--- src/rtl/regfile_pkg.sv ---
// Shared types and helpers for the multi-port register file.
// Provides the clear-sequencer state type and the address-width helper.
package regfile_pkg;

   typedef enum logic {
      CLEAR = 1'b0,
      RUN   = 1'b1
   } rf_state_t;

   function automatic int rf_aw(input int n);
      return $clog2(n);
   endfunction

endpackage

--- src/rtl/reg_file_mp_if.sv ---
// Bus bundle for reg_file_mp: NRD read ports, one write port, debug tap.
// master drives addresses/enables/data, slave returns read data and ready.
interface reg_file_mp_if
   import regfile_pkg::*;
#(
   parameter int WIDTH = 32,
   parameter int NREGS = 16,
   parameter int NRD   = 2
);

   localparam int AW = rf_aw(NREGS);

   logic [NRD*AW-1:0]    rd_addr;
   logic [NRD-1:0]       rd_en_n;
   logic [NRD*WIDTH-1:0] rd_data;
   logic [AW-1:0]        wr_addr;
   logic [WIDTH-1:0]     wr_data;
   logic                 wr_en_n;
   logic                 ready;
   logic [AW-1:0]        dbg_sel;
   logic [WIDTH-1:0]     dbg_data;

   modport master (
      output rd_addr, rd_en_n, wr_addr, wr_data, wr_en_n, dbg_sel,
      input  rd_data, ready, dbg_data
   );

   modport slave (
      input  rd_addr, rd_en_n, wr_addr, wr_data, wr_en_n, dbg_sel,
      output rd_data, ready, dbg_data
   );

endinterface

--- src/rtl/reg_file_mp_clear_seq.sv ---
// Post-reset clear sequencer: sweeps every register to zero, then flags ready.
// Ports: clk, rst (sync, active-high), o_ready, o_clr_we, o_clr_addr.
module regfile_clear_seq
   import regfile_pkg::*;
#(
   parameter int NREGS = 16,
   parameter int AW    = rf_aw(NREGS)
) (
   input  logic          clk,
   input  logic          rst,
   output logic          o_ready,
   output logic          o_clr_we,
   output logic [AW-1:0] o_clr_addr
);

   rf_state_t     r_state;
   logic [AW-1:0] r_ptr;
   logic          r_ready;

   always_ff @(posedge clk) begin
      if (rst) begin
         r_state <= CLEAR;
         r_ptr   <= '0;
         r_ready <= 1'b0;
      end else begin
         unique case (r_state)
            CLEAR: begin
               r_ptr <= r_ptr + 1'b1;
               // last register cleared on this edge
               if (r_ptr == AW'(NREGS - 1)) begin
                  r_state <= RUN;
                  r_ready <= 1'b1;
               end
            end
            RUN: begin
               r_state <= RUN;
            end
         endcase
      end
   end

   assign o_ready    = r_ready;
   assign o_clr_we   = (r_state == CLEAR);
   assign o_clr_addr = r_ptr;

endmodule

--- src/rtl/reg_file_mp.sv ---
// Multi-port register file: NRD async read ports, one sync write port, debug tap.
// Ports: clk, rst (sync, active-high), bus (reg_file_mp_if.slave).
// Optional macro REGFILE_BYPASS_EN: same-cycle write-through to read ports.
module reg_file_mp
   import regfile_pkg::*;
#(
   parameter int               WIDTH    = 32,
   parameter int               NREGS    = 16,
   parameter int               NRD      = 2,
   parameter logic [WIDTH-1:0] IDLE_VAL = '1,
   parameter bit               R0_ZERO  = 1'b1
) (
   input logic          clk,
   input logic          rst,
   reg_file_mp_if.slave bus
);

   localparam int AW = rf_aw(NREGS);

   logic [WIDTH-1:0]          r_mem [NREGS];
   logic                      w_ready;
   logic                      w_clr_we;
   logic [AW-1:0]             w_clr_addr;
   logic                      w_usr_we;
   logic [NRD-1:0][WIDTH-1:0] w_rd;

   regfile_clear_seq #(
      .NREGS (NREGS),
      .AW    (AW)
   ) u_clr (
      .clk        (clk),
      .rst        (rst),
      .o_ready    (w_ready),
      .o_clr_we   (w_clr_we),
      .o_clr_addr (w_clr_addr)
   );

   // user writes only land in RUN, never on a reset edge, never to a hard r0
   assign w_usr_we = !rst && w_ready && !bus.wr_en_n &&
                     !(R0_ZERO && (bus.wr_addr == '0));

   always_ff @(posedge clk) begin
      if (w_clr_we) begin
         r_mem[w_clr_addr] <= '0;
      end else if (w_usr_we) begin
         r_mem[bus.wr_addr] <= bus.wr_data;
      end
   end

   for (genvar gi = 0; gi < NRD; gi++) begin : g_rd
      logic [AW-1:0] w_a;
      logic          w_z;
      logic          w_hit;

      assign w_a = bus.rd_addr[gi*AW +: AW];
      assign w_z = R0_ZERO && (w_a == '0);

`ifdef REGFILE_BYPASS_EN
      assign w_hit = !bus.wr_en_n && (w_a == bus.wr_addr);
`else
      assign w_hit = 1'b0;
`endif

      always_comb begin
         w_rd[gi] = IDLE_VAL;
         if (!bus.rd_en_n[gi] && w_ready) begin
            if (w_z) begin
               w_rd[gi] = '0;
            end else if (w_hit) begin
               w_rd[gi] = bus.wr_data;
            end else begin
               w_rd[gi] = r_mem[w_a];
            end
         end
      end
   end

   assign bus.rd_data  = w_rd;
   assign bus.ready    = w_ready;
   assign bus.dbg_data = (R0_ZERO && (bus.dbg_sel == '0)) ? '0
                                                          : r_mem[bus.dbg_sel];

endmodule
--- src/flat_wrapper.sv ---
// flat-port wrapper written by rule: the top's interface ports become plain ports
module reg_file_mp_flat import regfile_pkg::*;
#(
   parameter int               WIDTH    = 32,
   parameter int               NREGS    = 16,
   parameter int               NRD      = 2,
   parameter logic [WIDTH-1:0] IDLE_VAL = '1,
   parameter bit               R0_ZERO  = 1'b1
)
  (clk, rst, bus_rd_addr, bus_rd_en_n, bus_wr_addr, bus_wr_data, bus_wr_en_n, bus_dbg_sel, bus_rd_data, bus_ready, bus_dbg_data);
  reg_file_mp_if #(.WIDTH(WIDTH), .NREGS(NREGS), .NRD(NRD)) bus_i ();
  input logic clk;
  input logic rst;
  input wire logic [$bits(bus_i.rd_addr)-1:0] bus_rd_addr;
  input wire logic [$bits(bus_i.rd_en_n)-1:0] bus_rd_en_n;
  input wire logic [$bits(bus_i.wr_addr)-1:0] bus_wr_addr;
  input wire logic [$bits(bus_i.wr_data)-1:0] bus_wr_data;
  input wire logic [$bits(bus_i.wr_en_n)-1:0] bus_wr_en_n;
  input wire logic [$bits(bus_i.dbg_sel)-1:0] bus_dbg_sel;
  output wire logic [$bits(bus_i.rd_data)-1:0] bus_rd_data;
  output wire logic [$bits(bus_i.ready)-1:0] bus_ready;
  output wire logic [$bits(bus_i.dbg_data)-1:0] bus_dbg_data;
  assign bus_i.rd_addr = bus_rd_addr;
  assign bus_i.rd_en_n = bus_rd_en_n;
  assign bus_i.wr_addr = bus_wr_addr;
  assign bus_i.wr_data = bus_wr_data;
  assign bus_i.wr_en_n = bus_wr_en_n;
  assign bus_i.dbg_sel = bus_dbg_sel;
  assign bus_rd_data = bus_i.rd_data;
  assign bus_ready = bus_i.ready;
  assign bus_dbg_data = bus_i.dbg_data;
  reg_file_mp #(.WIDTH(WIDTH), .NREGS(NREGS), .NRD(NRD), .IDLE_VAL(IDLE_VAL), .R0_ZERO(R0_ZERO)) u_core (.clk(clk), .rst(rst), .bus(bus_i));
endmodule
--- config.mk ---
export PLATFORM = asap7
export DESIGN_NAME = reg_file_mp_flat
export DESIGN_NICKNAME = d
export VERILOG_FILES = /design/src/rtl/regfile_pkg.sv /design/src/rtl/reg_file_mp_if.sv /design/src/rtl/reg_file_mp_clear_seq.sv /design/src/rtl/reg_file_mp.sv /design/src/flat_wrapper.sv
export SDC_FILE = /design/constraint.sdc
export NUM_CORES = 1
export LEC_CHECK = 0
export BUFFER_PORTS_ARGS = -buffer_cell BUFx2_ASAP7_75t_R
export CAP_MARGIN = 20
export CORE_ASPECT_RATIO = 1.75
export CORE_MARGIN = 1.5
export CORE_UTILIZATION = 48
export CORNER = BC
export DETAILED_ROUTE_END_ITERATION = 12
export PLACE_DENSITY = 0.74
export SYNTH_ARGS = -nofsm -noshare
export SYNTH_HDL_FRONTEND = slang
export SYNTH_SLANG_ARGS = --single-unit
--- constraint.sdc ---
# times in ps, capacitances in fF
create_clock -name clk -period 600 [get_ports clk]
set_clock_uncertainty 10 [all_clocks]
set_input_delay 120 -clock clk [delete_from_list [all_inputs] [get_ports clk]]
set_output_delay 120 -clock clk [all_outputs]
set_load 5 [all_outputs]
==> results.ini, run 1 <==
[status]
outcome = completed

[routing]
drt-total-wl_um = 17600
num_vias = 44700
drtIter0Drc = 1385
ant_nets = 0
vias_per_cell = 9.62
drc_errors = 0
dr.pass1.iters = 5
wire_per_inst_um = 3.78

[final_layout]
final_layout_size_suffix_gt1_share_pct = 34.8
n_antenna_cell = 0
final_area_um2 = 526
fin_nets = 4363
n_fill_cell = 5629
final_core_util_pct = 49.7
layoutNonFillerInstCount = 4648
area_growth_pct = 2.54

[floorplan]
placementRows = 159
coreArea_um2 = 1060
fp.dieArea_um2 = 1280
start_util_pct = 48.4
die_y_um = 46.3
die_w_um = 27.7
io_pins = 150

[clock_tree]
insertion_delay_ps = 71
tritoncts = built
cts_hold_buf = 0
clock_sinks = 518
cts_resized = 0
clock_path_buffers = 3
clockRootBuffer = BUFx16f
htree_levels = 1
clk_pin_slew_worst_paths_ps = 14
cts_setup_buffers = 0
cts_buffers = 27

[timing]
fin_setup_tns_ps = 0
holdWs_ps = 27.3
setup_viol = 0
timing.slew.headroom_pct = 27.8
setup_ws_ps = 34.8
hold_viol = 0
report.final.slew_viol_count = 0
finalCritPeriodShare_pct = 94.2
rsz0062_at_grt = no
tightest_slew_ps = 231
timing.fmax_mhz = 1770
min_period_ps = 565

[power_and_ir_drop]
leakage_nw = 370
p_total_mw = 4.16
ir_drop_uv = 5230
power.density_nw_per_um2 = 7910

[yosys]
yosys-top-cells-area = DFFHQNx1 (29%), OA211x2 (16%), NAND2x1 (15%), OA21x2 (8.0%), OR3x1 (6.0%)
synth_area_leader_cell = DFFHQNx1
ys_top_cells_by_count = NAND2x1 (877), OA211x2 (704), DFFHQNx1 (518)
async_flop_share_pct = 0
ys_types = 30
synth_ff_type = DFFHQNx1
ys_warn_count = 1
syn_avg_cell_area_um2 = 0.115
syn_area_um2 = 513
ys_seq_area_share_pct = 29.4
yosys_register_bits = 518
mappedNetlistNets = 4526
synth_top_area_share_pct = 29.4
synth_most_common_cell = NAND2x1
postSynthCellCount = 4473

[critical_path]
worstPathArrival_ps = 435
reg2reg_to = u_core.r_mem[8][24]$_DFFE_PP_
crit_slowest_cell = OA211x2
crit_path_max_fanout = 79
regToRegSetupSlack_ps = 182
required_ps = 470
crit_end = bus_rd_data[3]
critPathLaunch = bus_rd_addr[1]
cpPeakStageDelay_ps = 73
r2r_start = u_core.u_clr.r_state$_SDFF_PP0_
setup.worst_path.start_class = input pin
path_cells = BUFx5, BUFx6f, OA211x2, OR3x1, OA21x2, AO221x1, BUFx2
rr_worst_depth = 5
end_kind = primary output
critPathKind = in2out

[placed_design]
placed_cells = 4599
dp_hpwl_um = 10700
gp_congestion = 0.607
post-place-ws_ps = 85.1
port_buffers = 149
place_area_um2 = 510

[global_routing]
grt_pass1_wl_um = 24300
grt_max_degree = 93
gr-usage-all-layers_pct = 15.6
grt_pass1_vias = 37700
grt_overflow_total = 0

[worst_hold_path]
min_path_type = reg2reg

[job]
drv_cap = 0

[report_power, final]
group | total, mW | switching [mW] | internal [mW]
clock | 1.32 | 0.505 | 0.811
sequential | 1.76 | 0.152 | 1.61
combinational | 1.08 | 0.555 | 0.525
total | 4.16 | 1.21 | 2.95
[sequential cells by signal (all words and copies together), names as in the netlist]
register                 cells
u_core.u_clr.o_clr_addr      4
u_core.u_clr.o_ready         1
u_core.r_mem               512
u_core.u_clr.r_state         1
[area by class of cell]
cell class                      instances  area (µm²)  area share, %
Clock inverter                          5       0.423         0.0803
Clock buffer                           44        16.1           3.07
Sequential cell                       518         151           28.7
Tap cell                              318        9.27           1.76
Timing Repair Buffer                  244        21.4           4.06
Multi-Input combinational cell       3130         311           59.1
Inverter                              389        17.1           3.25
[logic make-up (layout without fill, tap and decap cells)]
kind of cell    after synthesis  after routing  share of synthesized area [%]
buf+inv                     825            682                           10.0
simple gates               1611           1611                           27.8
xor+xnor                      2              2                         0.0625
compound gates             1517           1517                           32.7
flops                       518            518                           29.4
[worst max-delay path: cells and delay by family]
kind                   cells  cell delay (ps)
AOI/OAI and AO/OA          3              114
buffers and inverters      3               86
and+or+nand+nor            1               21
[worst min path at each step]
stage / start / to / slack [ps] / cells past startpoint
final: u_core.r_mem[0][5]$_DFFE_PP_ / u_core.r_mem[0][5]$_DFFE_PP_ / 27 / 1
after global routing: u_core.r_mem[0][25]$_DFFE_PP_ / u_core.r_mem[0][25]$_DFFE_PP_ / 28 / 1
after CTS: u_core.r_mem[0][6]$_DFFE_PP_ / u_core.r_mem[0][6]$_DFFE_PP_ / 27 / 1
after detailed placement: u_core.r_mem[0][11]$_DFFE_PP_ / u_core.r_mem[0][11]$_DFFE_PP_ / 27 / 1
after global placement: u_core.r_mem[0][21]$_DFFE_PP_ / u_core.r_mem[0][21]$_DFFE_PP_ / 27 / 1
after floorplan: u_core.r_mem[0][11]$_DFFE_PP_ / u_core.r_mem[0][11]$_DFFE_PP_ / 26 / 1
[routing by layer]
layer | up-vias | wire [µm] | track usage, %
M4 | 516 | 3210 | 5.04
M1 | 15300 | - | -
M7 | - | 0 | 0
M5 | 11 | 676 | 3.75
M6 | 0 | 12 | 0
M3 | 4700 | 8900 | 34.1
M2 | 24200 | 4780 | 32.5
[cell usage in the layout (no fill, tap or decap), types with 3 or more instances in the layout]
master    instances
BUFx6f           34
INVx3             5
OR5x1             6
OA33x2           30
OR3x1           352
BUFx2           144
INVx1           386
AOI21x1           5
BUFx5             5
NAND2x1         877
BUFx12            7
OR4x1            84
DFFHQNx1        518
BUFx3            62
OA211x2         704
AND3x1           35
AO22x2            6
OA21x2          402
BUFx16f           3
AND2x2           47
OR2x2             5
NOR2x2            8
AO21x1          228
OAI21x1          73
BUFx4f            3
NOR2x1          194
AO221x1          64
BUFx24           30
(Power assumes the default switching activity.)
==> run 2: changes to the inputs <==
BUFFER_PORTS_ARGS = -buffer_cell BUFx4_ASAP7_75t_R   (was -buffer_cell BUFx2_ASAP7_75t_R)
==> results.ini, run 2 (synthesized netlist as in run 1, its figures left out) <==
[clock_tree]
insertion_delay_ps = 69  ; was 71 ps
clock_sinks = 518  ; unchanged
cts_resized = 0  ; unchanged
tritoncts = built  ; unchanged
clockRootBuffer = BUFx16f  ; unchanged
clock_path_buffers = 3  ; unchanged
clk_pin_slew_worst_paths_ps = 15  ; was 14 ps
cts_buffers = 27  ; unchanged
cts_setup_buffers = 0  ; unchanged
htree_levels = 1  ; unchanged
cts_hold_buf = 0  ; unchanged

[routing]
num_vias = 44400  ; was 44,700
drtIter0Drc = 1422  ; was 1,385
drc_errors = 0  ; unchanged
dr.pass1.iters = 7  ; was 5
drt-total-wl_um = 17100  ; was 17,600 µm
wire_per_inst_um = 3.68  ; was 3.78 µm
vias_per_cell = 9.55  ; was 9.62
ant_nets = 0  ; unchanged

[final_layout]
final_cell_mix = NAND2x1 (877), OA211x2 (704), DFFHQNx1 (518)  ; unchanged
largest_register_ffs = 512  ; unchanged
n_fill_cell = 5690  ; was 5,629
fin_nets = 4361  ; was 4,363
n_antenna_cell = 0  ; unchanged
area_growth_pct = 2.89  ; was 2.54%
final_area_um2 = 528  ; was 526 µm²
final_layout_size_suffix_gt1_share_pct = 34.8  ; about the same
top_register = u_core.r_mem  ; unchanged
final_common_cell = NAND2x1  ; unchanged

[timing]
timing.slew.headroom_pct = 8.56  ; was 27.8%
hold_viol = 0  ; unchanged
rsz0062_at_grt = no  ; unchanged
finalCritPeriodShare_pct = 94.2  ; about the same
setup_viol = 0  ; unchanged
fin_setup_tns_ps = 0  ; unchanged
report.final.slew_viol_count = 0  ; unchanged
timing.fmax_mhz = 1770  ; about the same
min_period_ps = 565  ; about the same
tightest_slew_ps = 293  ; was 231 ps

[floorplan]
fp.dieArea_um2 = 1280  ; unchanged
die_y_um = 46.3  ; unchanged
placementRows = 159  ; unchanged
start_util_pct = 48.4  ; unchanged
coreArea_um2 = 1060  ; unchanged
io_pins = 150  ; unchanged
die_w_um = 27.7  ; unchanged

[global_routing]
grt_pass1_vias = 37200  ; was 37,700
grt_overflow_total = 0  ; unchanged
grt_pass1_wl_um = 23600  ; was 24,300 µm
gr-usage-all-layers_pct = 15.1  ; was 15.6%
grt_max_degree = 109  ; was 93

[power_and_ir_drop]
power.density_nw_per_um2 = 7650  ; was 7910 nW/µm²
p_sw_share_pct = 29.8  ; was 29.1%
leakage_nw = 375  ; was 370 nW
internal_power_mw = 2.84  ; was 2.95 mW
pwr-share-comb_pct = 26.9  ; was 26.0%
clkPwrFrac_pct = 29.4  ; was 31.6%
p_switching_mw = 1.20  ; was 1.21 mW
ir_drop_uv = 4870  ; was 5230 µV
power_frac_seq_pct = 43.7  ; was 42.4%

[worst_hold_path]
min_path_cells = 1  ; unchanged
hold_path_end = u_core.r_mem[0][25]$_DFFE_PP_  ; was u_core.r_mem[0][5]$_DFFE_PP_
min_from = u_core.r_mem[0][25]$_DFFE_PP_  ; was u_core.r_mem[0][5]$_DFFE_PP_
min_path_type = reg2reg  ; unchanged

[status]
outcome = completed  ; unchanged

[critical_path]
critPathKind = in2out  ; unchanged
worstPathArrival_ps = 435  ; about the same
rr_worst_depth = 7  ; was 5
required_ps = 470  ; about the same
setup.worst_path.start_class = input pin  ; unchanged
r2r_start = u_core.u_clr.r_state$_SDFF_PP0_  ; unchanged
regToRegSetupSlack_ps = 236  ; was 182 ps
crit_path_max_fanout = 108  ; was 79
reg2reg_to = u_core.r_mem[6][30]$_DFFE_PP_  ; was u_core.r_mem[8][24]$_DFFE_PP_
end_kind = primary output  ; unchanged

[job]
drv_cap = 0  ; unchanged

[placed_design]
port_buffers = 149  ; unchanged
place_area_um2 = 514  ; was 510 µm²
gp_congestion = 0.613  ; was 0.607
dp_hpwl_um = 10800  ; was 10,700 µm

[run 2: layer usage]
layer,GRT usage (%),vias to the layer above,routed length [µm]
M1,-,15300,-
M3,33.1,4474,8660
M6,0,0,12
M5,3.39,10,631
M4,4.31,476,3000
M7,0,-,0
M2,32.1,24100,4770
[run 2: power groups by stage]
stage                     clock network [mW]  registers (mW)  logic (mW)
after floorplan                            0            1.79       0.915
after global placement                     0            1.81        1.05
after detailed placement                   0            1.81        1.06
after CTS                               1.18            1.77        1.06
after global routing                    1.21            1.77        1.11
final                                   1.19            1.77        1.09
[run 2: area by class of cell]
type,count,area [µm²],share of cell area (%)
Multi-Input combinational cell,3130,311,58.9
Clock inverter,9,0.846,0.160
Inverter,389,17.1,3.24
Tap cell,318,9.27,1.76
Timing Repair Buffer,242,25.3,4.78
Clock buffer,40,13.6,2.58
Sequential cell,518,151,28.6
[run 2: through the flow]
| stage | instances | utilization (%) | power (mW) | worst slack [ps] | hold WS, ps |
|---|---|---|---|---|---|
| 5_1_grt | 4646 | 49.8 | 4.10 | 45.5 | 28.0 |
| 4_1_cts | 4646 | 49.8 | 4.01 | 87.8 | 27.4 |
| 6_report | 4646 | 49.8 | 4.04 | 34.7 | 27.4 |
| 3_5_place_dp | 4597 | 48.5 | 2.87 | 87.3 | 26.9 |
| 2_1_floorplan | 4473 | - | 2.71 | 174 | 25.9 |
| 3_3_place_gp | 4597 | 48.5 | 2.86 | 89.6 | 27.0 |
[run 2: worst max-delay path: stages]
cell     delay, ps
BUFx5           23
BUFx6f          34
OA211x2         65
OR3x1           21
OA21x2          14
AO221x1         24
BUFx4           24
[run 2: how the worst max path moves through the flow]
stage | start | to | slack [ps] | cells past startpoint
floorplan | bus_dbg_sel[1] | bus_dbg_data[10] | 174 | 7
global placement | bus_rd_addr[1] | bus_rd_data[20] | 90 | 8
detailed placement | bus_rd_addr[1] | bus_rd_data[12] | 87 | 8
CTS | bus_rd_addr[1] | bus_rd_data[12] | 88 | 8
global route | bus_rd_addr[4] | bus_rd_data[44] | 45 | 7
finish | bus_rd_addr[4] | bus_rd_data[40] | 35 | 7
==> run 3: changes to the inputs <==
MAX_ROUTING_LAYER = M5   (was unset)
==> results.ini, run 3 (synthesized netlist as in run 1, its figures left out) <==
[routing]
drt-total-wl_um = 17400  ; was 17,100 µm
drc_errors = 0  ; unchanged
num_vias = 44500  ; was 44,400
dr.pass1.iters = 4  ; was 7
ant_nets = 0  ; unchanged
dr_wl_m3_um = 8710  ; was 8660 µm
wire_per_inst_um = 3.75  ; was 3.68 µm
drtIter0Drc = 1392  ; was 1,422
drt-m2-wl_um = 4870  ; was 4770 µm
top_layer = M5  ; was M6
m4WireLength_um = 3110  ; was 3000 µm
vias_per_cell = 9.59  ; was 9.55

[clock_tree]
htree_levels = 1  ; unchanged
clock_path_buffers = 3  ; unchanged
clk_pin_slew_worst_paths_ps = 14  ; was 15 ps
tritoncts = built  ; unchanged
insertion_delay_ps = 72  ; was 69 ps
cts_hold_buf = 0  ; unchanged
cts_resized = 0  ; unchanged
clock_sinks = 518  ; unchanged
clockRootBuffer = BUFx16f  ; unchanged
cts_buffers = 27  ; unchanged
cts_setup_buffers = 0  ; unchanged

[final_layout]
area_growth_pct = 3.20  ; was 2.89%
top_register = u_core.r_mem  ; unchanged
final_cell_mix = NAND2x1 (877), OA211x2 (704), DFFHQNx1 (518)  ; unchanged
final_layout_size_suffix_gt1_share_pct = 34.7  ; was 34.8%
final_area_um2 = 530  ; was 528 µm²
largest_register_ffs = 512  ; unchanged
fin_nets = 4358  ; was 4,361
final_common_cell = NAND2x1  ; unchanged
n_fill_cell = 5672  ; was 5,690
n_antenna_cell = 0  ; unchanged

[floorplan]
die_w_um = 27.7  ; unchanged
start_util_pct = 48.4  ; unchanged
placementRows = 159  ; unchanged
io_pins = 150  ; unchanged
die_y_um = 46.3  ; unchanged
coreArea_um2 = 1060  ; unchanged
fp.dieArea_um2 = 1280  ; unchanged

[timing]
tightest_slew_ps = 330  ; was 293 ps
fin_setup_tns_ps = 0  ; unchanged
setup_viol = 0  ; unchanged
timing.fmax_mhz = 1770  ; about the same
timing.slew.headroom_pct = -3.06  ; was 8.56%
finalCritPeriodShare_pct = 94.4  ; was 94.2%
setup_ws_ps = 33.8  ; was 34.7 ps
min_period_ps = 566  ; was 565 ps
hold_viol = 0  ; unchanged
report.final.slew_viol_count = 19  ; was 0
rsz0062_at_grt = no  ; unchanged

[global_routing]
grt_pass1_vias = 37400  ; was 37,200
grt_max_degree = 95  ; was 109
gr-usage-all-layers_pct = 20.1  ; was 15.1%
grt_overflow_total = 0  ; unchanged
grt_pass1_wl_um = 24000  ; was 23,600 µm

[power_and_ir_drop]
ir_drop_uv = 3970  ; was 4870 µV
power.density_nw_per_um2 = 7800  ; was 7650 nW/µm²
leakage_nw = 377  ; was 375 nW
p_total_mw = 4.13  ; was 4.04 mW

[critical_path]
critPathBufInv = 3  ; unchanged
setup.worst_path.start_class = input pin  ; unchanged
path_cells = BUFx6f, BUFx6f, OA211x2, OA21x2, OR4x1, AND3x1, BUFx4  ; was BUFx5, BUFx6f, OA211x2, OR3x1, OA21x2, AO221x1, BUFx4
end_kind = primary output  ; unchanged
crit_slowest_cell = OA211x2  ; unchanged
crit_top_cell = BUFx6f
crit_path_max_fanout = 94  ; was 108
required_ps = 470  ; about the same
critPathKind = in2out  ; unchanged
crit_cells = 7  ; unchanged
rr_worst_depth = 5  ; was 7
cpPeakStageDelay_ps = 85  ; was 65 ps
worstPathArrival_ps = 436  ; was 435 ps
cp_top_family = compound AO/OA/AOI/OAI gates  ; unchanged

[placed_design]
place_area_um2 = 513  ; was 514 µm²
dp_hpwl_um = 10700  ; was 10,800 µm
port_buffers = 149  ; unchanged
gp_congestion = 0.686  ; was 0.613
post-place-ws_ps = 85.4  ; was 87.3 ps

[job]
drv_cap = 0  ; unchanged

[status]
outcome = finished with violations  ; was completed
violations = slew limit

[worst_hold_path]
min_path_cells = 1  ; unchanged
min_path_type = reg2reg  ; unchanged

run 3: path summary, 6_finish.rpt:
| kind | startpoint | end | slack, ps |
|---|---|---|---|
| min reg2reg | u_core.r_mem[0][9]$_DFFE_PP_ | u_core.r_mem[0][9]$_DFFE_PP_ | 27 |
| max reg2reg | u_core.u_clr.r_state$_SDFF_PP0_ | u_core.r_mem[7][24]$_DFFE_PP_ | 210 |
| min | u_core.r_mem[0][9]$_DFFE_PP_ | u_core.r_mem[0][9]$_DFFE_PP_ | 27 |
| max | bus_dbg_sel[0] | bus_dbg_data[0] | 34 |
run 3: layer usage:
layer,vias up,global-route usage (%)
M1,15300,-
M2,24100,32.4
M5,0,3.96
M6,0,-
M3,4604,33.2
M4,533,5.08
M7,-,-
run 3: cell type report:
class,count,area (µm²),area share [%]
Sequential cell,518,151,28.5
Tap cell,318,9.27,1.75
Multi-Input combinational cell,3130,311,58.7
Timing Repair Buffer,239,25.1,4.73
Inverter,389,17.1,3.23
Clock inverter,12,1.79,0.339
Clock buffer,38,14.5,2.74
run 3: power by group:
group          internal (mW)  switching (mW)  leakage, nW
Combinational          0.539           0.552          277
Sequential              1.61           0.154         84.1
Clock                  0.749           0.527         16.2
Total                   2.90            1.23          377
run 3: stage by stage:
stage               utilization [%]  std cells  hold WS, ps
floorplan                         -       4473         25.9
global placement               48.4       4593         26.9
detailed placement             48.4       4593         26.9
CTS                            50.0       4643         27.4
global route                   50.0       4644         27.9
finish                         50.0       4644         27.2
run 3: worst register-to-register path: cells and delay by family (launching register included):
kind,cells,stage delay (ps)
AO/OA/AOI/OAI,1,45
buffers and inverters,1,20
flip-flops,1,56
AND/OR/NAND/NOR,3,240
